The PDK used here is ASAP7 with modified .lib files: the timing, capacitance and power values were changed, while the .lef, .gds and wire RC files are unchanged. All results below are for the modified .lib, and differ from what the original PDK gives.

### src/rtl/benzerlik_biriktirici.sv
// Similarity-score frame accumulator: sums, tracks max, counts perfect scores
// and flags illegal scores over FRAME_LEN samples, then holds the result until acked.
module benzerlik_biriktirici #(
  parameter int unsigned FRAME_LEN = 8
) (
  input  logic       clk,
  input  logic       rst_n,
  input  logic       clr,
  input  logic [2:0] hb_in,
  input  logic       hb_valid,
  output logic       hb_ready,
  output logic [5:0] sum_out,
  output logic [2:0] max_out,
  output logic [3:0] perfect_cnt,
  output logic       err_out,
  output logic       out_valid,
  input  logic       out_ready
);

  localparam int unsigned SCORE_W = 3;
  localparam int unsigned SUM_W   = 6;
  localparam int unsigned CNT_W   = 4;
  localparam logic [CNT_W-1:0]   LAST_IDX  = CNT_W'(FRAME_LEN - 1);
  localparam logic [SCORE_W-1:0] SCORE_TOP = SCORE_W'(4);

  typedef enum logic {ACCUM = 1'b0, DONE = 1'b1} state_t;

  state_t state, state_next;

  logic [SUM_W-1:0]   sum_acc, sum_nxt;
  logic [SCORE_W-1:0] max_acc, max_nxt;
  logic [CNT_W-1:0]   perf_acc, perf_nxt;
  logic               err_acc, err_nxt;
  logic [CNT_W-1:0]   cnt;
  logic [SCORE_W-1:0] score_sat;
  logic               accept;
  logic               frame_end;

  // Handshake flags decode straight from the state flop, so no input reaches them.
  assign hb_ready  = (state == ACCUM);
  assign out_valid = (state == DONE);

  // State register
  always_ff @(posedge clk or negedge rst_n) begin
    if (!rst_n) state <= ACCUM;
    else        state <= state_next;
  end

  // Next-state, sample acceptance and working-value update
  always_comb begin
    state_next = state;
    accept     = 1'b0;
    frame_end  = 1'b0;
    score_sat  = (hb_in > SCORE_TOP) ? SCORE_TOP : hb_in;
    sum_nxt    = sum_acc + SUM_W'(score_sat);
    max_nxt    = (score_sat > max_acc) ? score_sat : max_acc;
    perf_nxt   = perf_acc + CNT_W'(score_sat == SCORE_TOP);
    err_nxt    = err_acc | (hb_in > SCORE_TOP);
    case (state)
      ACCUM: begin
        accept    = hb_valid && !clr;
        frame_end = accept && (cnt == LAST_IDX);
        if (frame_end) state_next = DONE;
      end
      DONE: begin
        if (out_ready) state_next = ACCUM;
      end
      default: state_next = ACCUM;
    endcase
  end

  // Working and result registers
  always_ff @(posedge clk or negedge rst_n) begin
    if (!rst_n) begin
      sum_acc     <= '0;
      max_acc     <= '0;
      perf_acc    <= '0;
      err_acc     <= 1'b0;
      cnt         <= '0;
      sum_out     <= '0;
      max_out     <= '0;
      perfect_cnt <= '0;
      err_out     <= 1'b0;
    end else if (state == ACCUM) begin
      if (clr || frame_end) begin
        sum_acc  <= '0;
        max_acc  <= '0;
        perf_acc <= '0;
        err_acc  <= 1'b0;
        cnt      <= '0;
      end else if (accept) begin
        sum_acc  <= sum_nxt;
        max_acc  <= max_nxt;
        perf_acc <= perf_nxt;
        err_acc  <= err_nxt;
        cnt      <= cnt + CNT_W'(1);
      end
      // Result includes the frame-completing sample itself.
      if (frame_end) begin
        sum_out     <= sum_nxt;
        max_out     <= max_nxt;
        perfect_cnt <= perf_nxt;
        err_out     <= err_nxt;
      end
    end
  end

endmodule

### config.mk
export PLATFORM = asap7
export DESIGN_NAME = benzerlik_biriktirici
export DESIGN_NICKNAME = d
export VERILOG_FILES = /design/src/rtl/benzerlik_biriktirici.sv
export SDC_FILE = /design/constraint.sdc
export NUM_CORES = 1
export LEC_CHECK = 0
export BUFFER_PORTS_ARGS = -buffer_cell BUFx3_ASAP7_75t_R
export CAP_MARGIN = 10
export CORE_ASPECT_RATIO = 2
export CORE_MARGIN = 1
export CORE_UTILIZATION = 50
export CORNER = TC
export DETAILED_ROUTE_END_ITERATION = 12
export GPL_TIMING_DRIVEN = 0
export PLACE_DENSITY_LB_ADDON = 0.25
export SLEW_MARGIN = 30
export SYNTH_ARGS = -nofsm -noshare
export SYNTH_HDL_FRONTEND = slang
export SYNTH_SLANG_ARGS = --single-unit
export TC_NLDM_LIB_FILES = /design/modified/asap7sc7p5t_AO_RVT_TT_nldm_211120.lib /design/modified/asap7sc7p5t_INVBUF_RVT_TT_nldm_220122.lib /design/modified/asap7sc7p5t_OA_RVT_TT_nldm_211120.lib /design/modified/asap7sc7p5t_SIMPLE_RVT_TT_nldm_211120.lib /design/modified/asap7sc7p5t_SEQ_RVT_TT_nldm_220123.lib
### constraint.sdc
# times in ps, capacitances in fF
create_clock -name clk -period 430 [get_ports clk]
set_input_delay 86 -clock clk [delete_from_list [all_inputs] [get_ports clk]]
set_output_delay 86 -clock clk [all_outputs]
set_load 2 [all_outputs]
### asap7_excerpts/config.mk
# From asap7/config.mk (excerpt)
# The design's config.mk overrides what is set with ?=.
export DONT_USE_CELLS          = *x1p*_ASAP7* *xp*_ASAP7*
export DONT_USE_CELLS          += SDF* ICG*
export IO_PLACER_H             ?= M4
export IO_PLACER_V             ?= M5
export MIN_ROUTING_LAYER       ?= M2
export MIN_CLK_ROUTING_LAYER   ?= M4
export MAX_ROUTING_LAYER       ?= M7
### asap7_excerpts/tech.lef
# From asap7/lef/asap7_tech_1x_201209.lef (excerpt)
LAYER M2
  TYPE ROUTING ;
  DIRECTION HORIZONTAL ;
  WIDTH 0.018 ;
  PITCH 0.045 0.036 ;
END M2
LAYER M3
  TYPE ROUTING ;
  DIRECTION VERTICAL ;
  PITCH 0.036 ;
  WIDTH 0.018 ;
END M3
LAYER M4
  TYPE ROUTING ;
  DIRECTION HORIZONTAL ;
  PITCH 0.048 ;
  WIDTH 0.024 ;
END M4
LAYER M5
  TYPE ROUTING ;
  DIRECTION VERTICAL ;
  PITCH 0.048 ;
  WIDTH 0.024 ;
END M5
LAYER M6
  TYPE ROUTING ;
  DIRECTION HORIZONTAL ;
  PITCH 0.064 ;
  WIDTH 0.032 ;
END M6
LAYER M7
  TYPE ROUTING ;
  DIRECTION VERTICAL ;
  PITCH 0.064 ;
  WIDTH 0.032 ;
  TYPE ROUTING ;
  DIRECTION VERTICAL ;
END M7
# From asap7/lef/asap7sc7p5t_28_R_1x_220121a.lef (excerpt)
SITE asap7sc7p5t
  CLASS CORE ;
  SIZE 0.054 BY 0.270 ;
END asap7sc7p5t
### asap7_excerpts/setRC.tcl
# From asap7/setRC.tcl (excerpt)
# kohm/um and fF/um, for estimates until the routed wires are extracted.
set_layer_rc -layer M2 -resistance 4.62311E-02 -capacitance 1.84542E-01
set_layer_rc -layer M3 -resistance 3.63251E-02 -capacitance 1.53955E-01
set_layer_rc -layer M4 -resistance 2.03083E-02 -capacitance 1.89434E-01
set_layer_rc -layer M5 -resistance 1.93005E-02 -capacitance 1.71593E-01
set_layer_rc -layer M6 -resistance 1.18619E-02 -capacitance 1.76146E-01
set_layer_rc -layer M7 -resistance 1.25311E-02 -capacitance 1.47030E-01
set_wire_rc -signal -resistance 3.23151E-02 -capacitance 1.73323E-01
set_wire_rc -clock -resistance 5.13971E-02 -capacitance 1.44549E-01
### asap7_excerpts/modified/cells.lib
/* modified .lib: these are not the original PDK's values */
/* Excerpt of the modified library that the flow read. Cells: for some kinds of gate, the type with
   the most total area after synthesis of run 1. Some cells of the worst setup path after layout of
   run 1 are included. Delay tables are given for some arcs of that path, cut to the rows and
   columns near its slews and loads. Of an arc's conditions, only those that set its delay on the
   path are kept. The other tables are samples, cut to their first index points. All files have the
   units and conditions of the first. Everything else is left out. */
/* /design/modified/asap7sc7p5t_AO_RVT_TT_nldm_211120.lib (modified) */
library (asap7sc7p5t_AO_RVT_TT_nldm_211120) {
  delay_model : table_lookup;
  capacitive_load_unit (1,ff);
  leakage_power_unit : "1pW";
  time_unit : "1ps";
  voltage_unit : "1V";
  input_threshold_pct_fall : 50;
  input_threshold_pct_rise : 50;
  nom_voltage : 0.7;
  output_threshold_pct_fall : 50;
  output_threshold_pct_rise : 50;
  slew_lower_threshold_pct_fall : 10;
  slew_lower_threshold_pct_rise : 10;
  slew_upper_threshold_pct_fall : 90;
  slew_upper_threshold_pct_rise : 90;
  lu_table_template (delay_template_7x7_x1) {
    variable_1 : input_net_transition;
    variable_2 : total_output_net_capacitance;
  }
  power_lut_template (power_template_7x7_x1) {
    variable_1 : input_transition_time;
    variable_2 : total_output_net_capacitance;
  }
  cell (AO21x1_ASAP7_75t_R) {
    area : 0.08748;
    leakage_power () {
      value : 110.413;
    }
    pin (Y) {
      direction : output;
      function : "(A1 * A2) + (B)";
      timing () {
        related_pin : "A1";
        timing_sense : positive_unate;
        timing_type : combinational;
        cell_rise (delay_template_7x7_x1) {
          index_1 ("5, 10, 20");
          index_2 ("0.72, 1.44");
          values ( \
            "17.6699, 21.1381", \
            "18.844, 22.3105", \
            "21.0007, 24.4709" \
          );
        }
      }
      internal_power () {
        related_pin : "B";
        when : "(!A1 * !A2)";
        rise_power (power_template_7x7_x1) {
          index_1 ("5, 10, 20");
          index_2 ("0.72, 1.44");
          values ( \
            "0.109158, 0.113536", \
            "0.104665, 0.108796", \
            "0.100263, 0.103744" \
          );
        }
      }
    }
    pin (A1) {
      direction : input;
      capacitance : 0.544905;
    }
    pin (A2) {
      direction : input;
      capacitance : 0.55862;
    }
    pin (B) {
      direction : input;
      capacitance : 0.559322;
    }
  }
}
/* /design/modified/asap7sc7p5t_INVBUF_RVT_TT_nldm_220122.lib (modified) */
library (asap7sc7p5t_INVBUF_RVT_TT_nldm_211120) {
  lu_table_template (delay_template_7x7_x1) {
    variable_1 : input_net_transition;
    variable_2 : total_output_net_capacitance;
  }
  power_lut_template (power_template_7x7_x1) {
    variable_1 : input_transition_time;
    variable_2 : total_output_net_capacitance;
  }
  cell (BUFx3_ASAP7_75t_R) {
    area : 0.08748;
    pin (Y) {
      direction : output;
      function : "A";
      timing () {
        related_pin : "A";
        timing_sense : positive_unate;
        timing_type : combinational;
        cell_rise (delay_template_7x7_x1) {
          index_1 ("5, 10, 20");
          index_2 ("5.76, 11.52");
          values ( \
            "32.2875, 43.8651", \
            "34.871, 46.4617", \
            "39.6327, 51.099" \
          );
        }
      }
    }
    pin (A) {
      direction : input;
      capacitance : 0.686253;
    }
  }
  cell (BUFx6f_ASAP7_75t_R) {
    area : 0.1458;
    leakage_power () {
      value : 417.457;
    }
    pin (Y) {
      direction : output;
      function : "A";
    }
    pin (A) {
      direction : input;
      capacitance : 1.31113;
    }
  }
  cell (INVx1_ASAP7_75t_R) {
    area : 0.04374;
    leakage_power () {
      value : 29.6721;
    }
    pin (Y) {
      direction : output;
      function : "!A";
      internal_power () {
        related_pin : "A";
        rise_power (power_template_7x7_x1) {
          index_1 ("5, 10, 20");
          index_2 ("0.72, 1.44");
          values ( \
            "0.21519, 0.22082", \
            "0.205739, 0.211051", \
            "0.202426, 0.205784" \
          );
        }
      }
    }
    pin (A) {
      direction : input;
      capacitance : 0.60133;
    }
  }
  cell (INVx2_ASAP7_75t_R) {
    area : 0.05832;
    pin (Y) {
      direction : output;
      function : "!A";
      timing () {
        related_pin : "A";
        timing_sense : negative_unate;
        timing_type : combinational;
        cell_fall (delay_template_7x7_x1) {
          index_1 ("40, 80");
          index_2 ("5.76, 11.52");
          values ( \
            "27.1393, 38.9347", \
            "36.5574, 52.3824" \
          );
        }
      }
    }
    pin (A) {
      direction : input;
      capacitance : 1.15703;
    }
  }
}
/* /design/modified/asap7sc7p5t_OA_RVT_TT_nldm_211120.lib (modified) */
library (asap7sc7p5t_OA_RVT_TT_nldm_211120) {
  lu_table_template (delay_template_7x7_x1) {
    variable_1 : input_net_transition;
    variable_2 : total_output_net_capacitance;
  }
  cell (OA21x2_ASAP7_75t_R) {
    area : 0.10206;
    pin (Y) {
      direction : output;
      function : "(A1 * B) + (A2 * B)";
      timing () {
        related_pin : "B";
        timing_sense : positive_unate;
        timing_type : combinational;
        when : "(A1 * !A2)";
        cell_fall (delay_template_7x7_x1) {
          index_1 ("10, 20");
          index_2 ("1.44, 2.88");
          values ( \
            "26.3812, 30.5899", \
            "31.4536, 35.6623" \
          );
        }
      }
    }
    pin (A1) {
      direction : input;
      capacitance : 0.538043;
    }
    pin (A2) {
      direction : input;
      capacitance : 0.567344;
    }
    pin (B) {
      direction : input;
      capacitance : 0.555474;
    }
  }
  cell (OAI21x1_ASAP7_75t_R) {
    area : 0.11664;
    leakage_power () {
      value : 140.085;
    }
    pin (Y) {
      direction : output;
      function : "(!A1 * !A2) + (!B)";
    }
    pin (A1) {
      direction : input;
      capacitance : 1.07903;
    }
    pin (A2) {
      direction : input;
      capacitance : 0.923922;
    }
    pin (B) {
      direction : input;
      capacitance : 1.21317;
    }
  }
}
/* /design/modified/asap7sc7p5t_SIMPLE_RVT_TT_nldm_211120.lib (modified) */
library (asap7sc7p5t_SIMPLE_RVT_TT_nldm_211120) {
  lu_table_template (delay_template_7x7_x1) {
    variable_1 : input_net_transition;
    variable_2 : total_output_net_capacitance;
  }
  cell (AND3x1_ASAP7_75t_R) {
    area : 0.08748;
    leakage_power () {
      value : 83.6308;
    }
    pin (Y) {
      direction : output;
      function : "(A * B * C)";
      timing () {
        related_pin : "A";
        timing_sense : positive_unate;
        timing_type : combinational;
        cell_rise (delay_template_7x7_x1) {
          index_1 ("5, 10");
          index_2 ("0.72, 1.44, 2.88");
          values ( \
            "35.2642, 41.3538, 51.7683", \
            "37.3504, 43.5162, 53.811" \
          );
        }
      }
    }
    pin (A) {
      direction : input;
      capacitance : 0.695911;
    }
    pin (B) {
      direction : input;
      capacitance : 0.652558;
    }
    pin (C) {
      direction : input;
      capacitance : 0.651702;
    }
  }
  cell (FAx1_ASAP7_75t_R) {
    area : 0.20412;
    leakage_power () {
      value : 131.557;
    }
    pin (CON) {
      direction : output;
      function : "(!A * !B) + (!A * !CI) + (!B * !CI)";
      timing () {
        related_pin : "B";
        timing_sense : negative_unate;
        timing_type : combinational;
        when : "(A * !CI)";
        cell_fall (delay_template_7x7_x1) {
          index_1 ("40, 80");
          index_2 ("0.72, 1.44");
          values ( \
            "30.8484, 36.6411", \
            "40.1555, 47.931" \
          );
        }
      }
    }
    pin (SN) {
      direction : output;
      function : "(A * B * !CI) + (A * !B * CI) + (!A * B * CI) + (!A * !B * !CI)";
    }
    pin (A) {
      direction : input;
      capacitance : 1.84523;
    }
    pin (B) {
      direction : input;
      capacitance : 2.01668;
    }
    pin (CI) {
      direction : input;
      capacitance : 1.5094;
    }
  }
  cell (NAND2x1_ASAP7_75t_R) {
    area : 0.08748;
    leakage_power () {
      value : 55.6537;
    }
    pin (Y) {
      direction : output;
      function : "(!A) + (!B)";
      timing () {
        related_pin : "B";
        timing_sense : negative_unate;
        timing_type : combinational;
        cell_rise (delay_template_7x7_x1) {
          index_1 ("20, 40");
          index_2 ("1.44, 2.88");
          values ( \
            "25.0021, 33.7507", \
            "33.5433, 44.5304" \
          );
        }
      }
    }
    pin (A) {
      direction : input;
      capacitance : 0.970379;
    }
    pin (B) {
      direction : input;
      capacitance : 0.970524;
    }
  }
  cell (NOR2x1_ASAP7_75t_R) {
    area : 0.08748;
    leakage_power () {
      value : 59.0852;
    }
    pin (Y) {
      direction : output;
      function : "(!A * !B)";
      timing () {
        related_pin : "A";
        timing_sense : negative_unate;
        timing_type : combinational;
        cell_rise (delay_template_7x7_x1) {
          index_1 ("5, 10");
          index_2 ("0.72, 1.44, 2.88");
          values ( \
            "11.8701, 15.4584, 22.5274", \
            "13.7931, 17.4097, 24.5155" \
          );
        }
      }
    }
    pin (A) {
      direction : input;
      capacitance : 0.841142;
    }
    pin (B) {
      direction : input;
      capacitance : 0.854431;
    }
  }
  cell (OR3x1_ASAP7_75t_R) {
    area : 0.08748;
    leakage_power () {
      value : 98.7865;
    }
    pin (Y) {
      direction : output;
      function : "(A) + (B) + (C)";
      timing () {
        related_pin : "C";
        timing_sense : positive_unate;
        timing_type : combinational;
        cell_fall (delay_template_7x7_x1) {
          index_1 ("10, 20");
          index_2 ("0.72, 1.44");
          values ( \
            "38.3777, 43.1255", \
            "41.1345, 45.8757" \
          );
        }
      }
    }
    pin (A) {
      direction : input;
      capacitance : 0.544188;
    }
    pin (B) {
      direction : input;
      capacitance : 0.508817;
    }
    pin (C) {
      direction : input;
      capacitance : 0.50908;
    }
  }
  cell (TIEHIx1_ASAP7_75t_R) {
    area : 0.04374;
    leakage_power () {
      value : 0.973285;
    }
    pin (H) {
      direction : output;
      function : "1";
    }
  }
  cell (XNOR2x2_ASAP7_75t_R) {
    area : 0.16038;
    leakage_power () {
      value : 137.191;
    }
    pin (Y) {
      direction : output;
      function : "(A * B) + (!A * !B)";
    }
    pin (A) {
      direction : input;
      capacitance : 0.836483;
    }
    pin (B) {
      direction : input;
      capacitance : 0.808699;
    }
  }
  cell (XOR2x2_ASAP7_75t_R) {
    area : 0.16038;
    pin (Y) {
      direction : output;
      function : "(A * !B) + (!A * B)";
      timing () {
        related_pin : "B";
        timing_sense : negative_unate;
        timing_type : combinational;
        when : "A";
        cell_rise (delay_template_7x7_x1) {
          index_1 ("20, 40");
          index_2 ("2.88, 5.76");
          values ( \
            "67.6931, 78.3031", \
            "77.3787, 87.9819" \
          );
        }
      }
    }
    pin (A) {
      direction : input;
      capacitance : 0.79192;
    }
    pin (B) {
      direction : input;
      capacitance : 0.835947;
    }
  }
}
/* /design/modified/asap7sc7p5t_SEQ_RVT_TT_nldm_220123.lib (modified) */
library (asap7sc7p5t_SEQ_RVT_TT_nldm_220123) {
  lu_table_template (delay_template_7x7) {
    variable_1 : input_net_transition;
    variable_2 : total_output_net_capacitance;
  }
  power_lut_template (passive_power_template_7x1) {
    variable_1 : input_transition_time;
  }
  cell (DFFASRHQNx1_ASAP7_75t_R) {
    area : 0.37908;
    leakage_power () {
      value : 170.247;
    }
    pin (QN) {
      direction : output;
      function : "IQN";
      timing () {
        related_pin : "CLK";
        timing_sense : non_unate;
        timing_type : rising_edge;
        cell_rise (delay_template_7x7) {
          index_1 ("5, 10");
          index_2 ("0.72, 1.44, 2.88");
          values ( \
            "48.2088, 53.0842, 61.1015", \
            "49.8301, 54.7039, 62.7266" \
          );
        }
      }
    }
    pin (CLK) {
      direction : input;
      capacitance : 0.449012;
      internal_power () {
        when : "(!D * !RESETN * !SETN * !QN)";
        rise_power (passive_power_template_7x1) {
          index_1 ("5, 10, 20");
          values ( \
            "0.501986, 0.496523, 0.487349" \
          );
        }
      }
    }
    pin (D) {
      direction : input;
      capacitance : 0.544829;
    }
    pin (RESETN) {
      direction : input;
      capacitance : 0.717596;
    }
    pin (SETN) {
      direction : input;
      capacitance : 1.04707;
    }
    ff (IQN,IQNN) {
      clear : "!SETN";
      clocked_on : "CLK";
      next_state : "!D";
      preset : "!RESETN";
    }
  }
}
Results with the modified .lib:
## Cells and area after synthesis of run 1, for the excerpt's cell types

Instances and area:

| library cell | count | area of all instances (um2) |
|---|---|---|
| DFFASRHQNx1 | 33 | 12.510 |
| AO21x1 | 22 | 1.925 |
| INVx1 | 31 | 1.356 |
| OAI21x1 | 9 | 1.050 |
| NAND2x1 | 11 | 0.962 |
| AND3x1 | 8 | 0.700 |
| NOR2x1 | 8 | 0.700 |
| XNOR2x2 | 4 | 0.642 |
| OA21x2 | 5 | 0.510 |
| BUFx6f | 3 | 0.437 |
| OR3x1 | 5 | 0.437 |
| FAx1 | 1 | 0.204 |
| BUFx3 | 2 | 0.175 |
| XOR2x2 | 1 | 0.160 |
| TIEHIx1 | 1 | 0.044 |
| other types (24) | 44 | 5.395 |
| total | 188 | 27.206 |

## Worst setup path after layout of run 1, arc by arc

With extracted wires. A load is pins plus wire; the timer also models wire resistance, so a delay can differ from the table's value at that load.

- Path kind: input -> register
- Input arrival: 86.0 ps

Arcs:

| library cell | pins | edges | wire delay to the input (ps) | slew at the input (ps) | load capacitance (fF) | arc delay (ps) |
|---|---|---|---|---|---|---|
| BUFx3 | A->Y | rise->rise | 0.0 | 0.2 | 8.20 | 34.2 |
| INVx2 | A->Y | rise->fall | 0.9 | 42.9 | 7.10 | 30.2 |
| NAND2x1 | B->Y | fall->rise | 1.0 | 38.1 | 2.11 | 37.6 |
| FAx1 | B->CON | rise->fall | 0.1 | 46.3 | 1.01 | 34.7 |
| XOR2x2 | B->Y | fall->rise | 0.1 | 37.8 | 2.90 | 76.2 |
| XNOR2x2 | B->Y | rise->fall | 0.3 | 31.8 | 0.73 | 63.1 |
| OR3x1 | C->Y | fall->fall | 0.1 | 16.4 | 0.99 | 41.9 |
| OA21x2 | B->Y | fall->fall | 0.1 | 18.2 | 0.64 | 28.2 |

- Arrival time: 435.0 ps
- Required time: 504.3 ps
- Path slack: 69.3 ps

Results with the modified .lib:
==> results of run 1 <==
==> cells in the mapped netlist (3+ instances only) <==
library cell   n  area share [%]
AND2x2         7             2.3
NAND2x1       11             3.5
INVx1         31             5.0
NOR2x1         8             2.6
AOI21x1        6             2.6
OR3x1          5             1.6
AND3x1         8             2.6
DFFASRHQNx1   33              46
BUFx6f         3             1.6
OAI21x1        9             3.9
AO21x1        22             7.1
XNOR2x2        4             2.4
OA21x2         5             1.9
==> flip-flops by register name (all words and copies together), names as in the netlist <==
signal and count:
cnt 4, err_acc 1, err_out 1, max_acc 3
max_out 3, out_valid 1, perf_acc 4, perfect_cnt 4
sum_acc 6, sum_out 6
==> cell type report <==
type	instances	share of cell area [%]
plain buffers	9	3.42
clock buffers	8	1.75
inverters	31	4.12
multi-input cells	114	36.6
flip-flops and latches	33	37.6
well taps	76	6.66
tie cells	33	4.34
repair buffers	21	5.52
==> worst register-to-register path, stage by stage (launching register included) <==
cell and delay, ps:
DFFASRHQNx1 70, OR3x1 54, FAx1 35, XOR2x2 58, XNOR2x2 63, OR3x1 42
OA21x2 28
==> stage by stage <==
stage / cells / area, µm² / power [mW] / utilization [%] / setup TNS (ps)
finish: 325 / 33.3 / 0.260 / 62.5 / 0
global route: 325 / 33.3 / 0.267 / 62.5 / 0
CTS: 325 / 33.3 / 0.261 / 62.5 / 0
detailed placement: 317 / 32.7 / 0.214 / 61.4 / -15.4
global placement: 317 / 32.7 / 0.213 / 61.4 / -13.0
floorplan: 220 / 28.6 / 0.202 / - / 0
==> metal layers <==
layer	vias to the layer above	track usage, %
M1	708	-
M2	1014	12.4
M3	75	15.8
M4	17	2.86
M5	0	2.82
M6	0	0
M7	-	0
==> logic make-up after synthesis <==
kind of cell	synth area share (%)
AO/OA/AOI/OAI	23.3
AND/OR/NAND/NOR	17.7
buffers and inverters	9.16
flip-flops	46.0
XOR/XNOR	2.95
adder cells (fa/ha/maj)	0.750
other	0.161
==> report_power, final <==
| part | switching (mW) | internal [mW] | total [mW] | leakage, nW |
|---|---|---|---|---|
| clock network | 0.0287 | 0.0219 | 0.0506 | 0.557 |
| registers | 0.0116 | 0.136 | 0.147 | 2.95 |
| logic | 0.0255 | 0.0364 | 0.0619 | 17.7 |
==> worst min-delay path by stage <==
stage | startpoint | end | cells after the start
2_1_floorplan | err_out | err_out | 1
3_3_place_gp | max_out[2] | max_out[2] | 1
3_5_place_dp | err_out | err_out | 1
4_1_cts | out_ready | out_valid | 2
5_1_grt | out_ready | out_valid | 2
6_report | out_ready | out_valid | 2
==> flow_metrics.tcl, run 1 <==
set metrics [dict create \
    crit_path_cell_trace "BUFx3 -> INVx2 -> NAND2x1 -> FAx1 -> XOR2x2 -> XNOR2x2 -> OR3x1 -> OA21x2" \
    clock_latency_ps 79 \
    hold_path.class "in2reg" \
    ant_nets 0 \
    antenna_cells 0 \
    ctsResizeCount 0 \
    die_h_um 12.4 \
    grtUsageTotal_pct 6.99 \
    cts_buffer_depth 2 \
    path_delay_family "XOR/XNOR gates" \
    arrival_ps 435 \
    period_share_pct 83.9 \
    clk_pin_slew_worst_paths_ps 42 \
    start_util_pct 51.2 \
    wl_um 480 \
    r2r_slack_ps 76 \
    hold_violations 0 \
    max_slew_margin_pct 56.0 \
    cts_sinks 33 \
    worst_pin_slew_ps 141 \
    path_depth 8 \
    fin_crit_ps 361 \
    drt-pass1-iter-count 2 \
    fp.dieArea_um2 89.7 \
    power_density_mw_per_mm2 7810 \
    crit_path_top_delay_cell "XOR2x2" \
    fin_nets 257 \
    cts-root-buf "BUFx2" \
    final_max_slew_viol_count 0 \
    cp-endpoint "sum_out[2]" \
    gp_congestion 0.539 \
    peakVddDrop_mv 3.09 \
    m2_length_um 154 \
    crit_fanout 9 \
    port_buffers 21 \
    highest_layer "M5" \
    crit_path_end_kind "flop" \
    setup_viol 0 \
    synth_cell_types 39 \
    r2r-start "sum_acc[0]" \
    whs_ps 18.7 \
    setup.worst_path.start "hb_in[2]" \
    drive_gt1_share_pct 27.3 \
    outcome "completed" \
    max_stage_delay_ps 76 \
    overflow 0 \
    p_leak_nw 21.2 \
    rows 38 \
    path_buf_inv 2 \
    grt_first_pass_wirelength_um 774 \
    htree_levels 2 \
    dp_slack_ps -15.4 \
    dp_hpwl_um 369 \
    r2r_cells 6 \
    rsz0062_at_grt "false" \
    dominantRegCellSynth "DFFASRHQNx1" \
    wl_per_cell_um 1.48 \
    cts_tree "built" \
    syn_area_per_cell_um2 0.145 \
    criticalPathCategory "in2reg" \
    ys_seq_elements 33 \
    mappedNetlistArea_um2 27.2 \
    final_cell_mix "DFFASRHQNx1 (33), TIEHIx1 (33), INVx1 (30)" \
    vias 1814 \
    grt_pass1_vias 1679 \
    worst_clock_skew_ps 5.46 \
    drt_iter0_drc 43 \
    routed-wl-m4_um 35 \
    dieWidth_um 7.22 \
    synthArstFlopShare_pct 100 \
    area_growth_pct 22.2 \
    maxCapViolations 0 \
    ys_seq_area_share_pct 46.0 \
    ys_warn_count 1 \
    multiInputGateArea_um2 12.2 \
    fmax_mhz 2770 \
    setup_ws_ps 69.3 \
    start_kind "primary input" \
    core_um2 53.2 \
    timing.rr.end "sum_out[2]" \
    via_per_inst 5.58 \
    fill_cells 311 \
    grt_max_degree 34 \
    drc 0 \
    regArea_um2 12.5 \
    syn_inst 188 \
    io_pins 24 \
    required_ps 504 \
    cts_setup_buffers 0 \
    hold_buffers 0 \
    cts_buffers 5 \
    wl_m3_um 274 \
]
Power figures use the tool's default switching activity.
==> inputs of run 2 (changes only) <==
==> constraint.sdc (replaced) <==
# times in ps, capacitances in fF
create_clock -name clk -period 330 [get_ports clk]
set_input_delay 66 -clock clk [delete_from_list [all_inputs] [get_ports clk]]
set_output_delay 66 -clock clk [all_outputs]
set_load 2 [all_outputs]
Results with the modified .lib:
==> run 2 against run 1 <==
  * The flow now finishes with violations (negative setup slack)
  * Flip-flop and latch count did not move
  * Die area did not move
  * Clock-buffer cell count unchanged
  * Non-clock buffer count grew 8
  * Clock power rose by 92%
  * Critical path depth fell by 2
  * Worst hold slack got worse by 10 ps
  * Setup slack lost 75 ps
  * Sequential power grew 29%
  * Sequential share of layout area down 1.6 points
  * Largest cell class unchanged
  * Largest power group unchanged
==> flow_metrics.tcl, run 2 (same netlist as run 1, synthesis figures left out) <==
set metrics [dict create \
    outcome "complete, but fails checks" \
    violations "negative setup slack" \
    path_depth 6 \
    wl_um 496 \
    vias 1874 \
    overflow 0 \
    r2r-start "sum_acc[0]" \
    tns_ps -5.53 \
    grtUsageTotal_pct 7.26 \
    start_kind "flop" \
    crit_path_end_kind "flop" \
    final_core_util_pct 65.4 \
    power_density_mw_per_mm2 10900 \
    cp-endpoint "sum_out[2]" \
    path_buf_inv 0 \
    cts_tree "built" \
    whs_ps 8.66 \
    fill_cells 302 \
    timing.rr.end "sum_out[2]" \
    crit_path_top_delay_cell "DFFASRHQNx1" \
    port_buffers 21 \
    grt_pass1_vias 1811 \
    worst_pin_slew_ps 140 \
    cts_buffers 5 \
    via_per_inst 5.63 \
    cts_sinks 33 \
    reg_top3 "sum_acc (6), sum_out (6)" \
    maxCapViolations 0 \
    core_um2 53.2 \
    io_pins 24 \
    fmax_mhz 2980 \
    htree_levels 2 \
    arrival_ps 414 \
    antenna_cells 0 \
    power.total_mw 0.377 \
    r2r_slack_ps -6 \
    ant_nets 0 \
    max_slew_margin_pct 56.3 \
    period_share_pct 102 \
    dp_hpwl_um 356 \
    hold_violations 0 \
    fin_crit_ps 336 \
    drt_iter0_drc 32 \
    rsz0062_at_grt "true" \
    regArea_um2 12.5 \
    fp.dieArea_um2 89.7 \
    path_delay_family "XOR/XNOR gates" \
    crit_path_cell_trace "OR3x1 -> FAx1 -> XOR2x2 -> XNOR2x2 -> OR3x1 -> OA21x2" \
    start_util_pct 51.2 \
    clk_pin_slew_worst_paths_ps 46 \
    setup_viol 1 \
    cts_buffer_depth 2 \
    die_h_um 12.4 \
    r2r_cells 6 \
    required_ps 409 \
    setup_ws_ps -5.53 \
    hold_path.class "in2async" \
    wl_per_cell_um 1.49 \
    setup.worst_path.start "sum_acc[0]" \
    grt_max_degree 34 \
    peakVddDrop_mv 4.84 \
    max_stage_delay_ps 65 \
    fin_nets 265 \
    grt_first_pass_wirelength_um 805 \
    drc 0 \
    dieWidth_um 7.22 \
    gp_congestion 0.545 \
    clock_latency_ps 82 \
    criticalPathCategory "reg2reg" \
    final_cell_mix "DFFASRHQNx1 (33), TIEHIx1 (33), INVx1 (29)" \
    area_growth_pct 27.8 \
    drive_gt1_share_pct 30.4 \
    critical_path.most_common_cell "OR3x1" \
    crit_fanout 2 \
    multiInputGateArea_um2 12.3 \
    drt-pass1-iter-count 2 \
    worst_clock_skew_ps 6.88 \
    p_leak_nw 23.9 \
    rows 38 \
    cts-root-buf "BUFx2" \
    final_max_slew_viol_count 0 \
]
-- run 2: repair_timing --
item	in CTS	in global routing
gates cloned	1	0
endpoints found under the hold margin	1	0
setup endpoints to repair	5	14
setup buffers	5	2
hold buffers	1	0
pin swaps	4	2
resized for setup	0	6
-- run 2: per-stage QoR --
step	setup slack [ps]	area (µm²)	std cells
floorplan	-28.7	28.9	220
global placement	-65.1	33.0	317
detailed placement	-65.2	33.0	317
CTS	-9.37	34.4	331
global route	-11.3	34.8	333
finish	-5.53	34.8	333
-- run 2: area by class of cell --
type | instances | share of cell area [%]
flip-flops and latches | 33 | 36.0
multi-input cells | 114 | 35.4
repair buffers | 30 | 7.59
well taps | 76 | 6.38
tie cells | 33 | 4.15
inverters | 31 | 4.11
plain buffers | 8 | 3.73
clock buffers | 8 | 2.64
-- run 2: worst min-delay path by stage --
stage	slack, ps	from	end
after CTS	9	rst_n	perfect_cnt[2]
after global routing	5	rst_n	perfect_cnt[2]
after detailed placement	56	max_out[2]	max_out[2]
after global placement	56	max_out[2]	max_out[2]
after floorplan	46	rst_n	cnt[0]
final	9	rst_n	perfect_cnt[2]
-- run 2: per-layer routing --
metal / GRT usage, % / vias to the layer above / routed length, µm
M1: - / 724 / -
M2: 12.8 / 1050 / 162
M3: 16.9 / 77 / 283
M4: 2.62 / 23 / 31
M5: 2.68 / 0 / 18
M6: 0 / 0 / 0
M7: 0 / - / 0
-- run 2: power breakdown --
group | switching [mW] | total [mW] | internal, mW | leakage [nW]
logic | 0.0372 | 0.0907 | 0.0535 | 19.8
clock network | 0.0399 | 0.0971 | 0.0572 | 1.15
registers | 0.0126 | 0.189 | 0.177 | 2.95
total | 0.0897 | 0.377 | 0.287 | 23.9
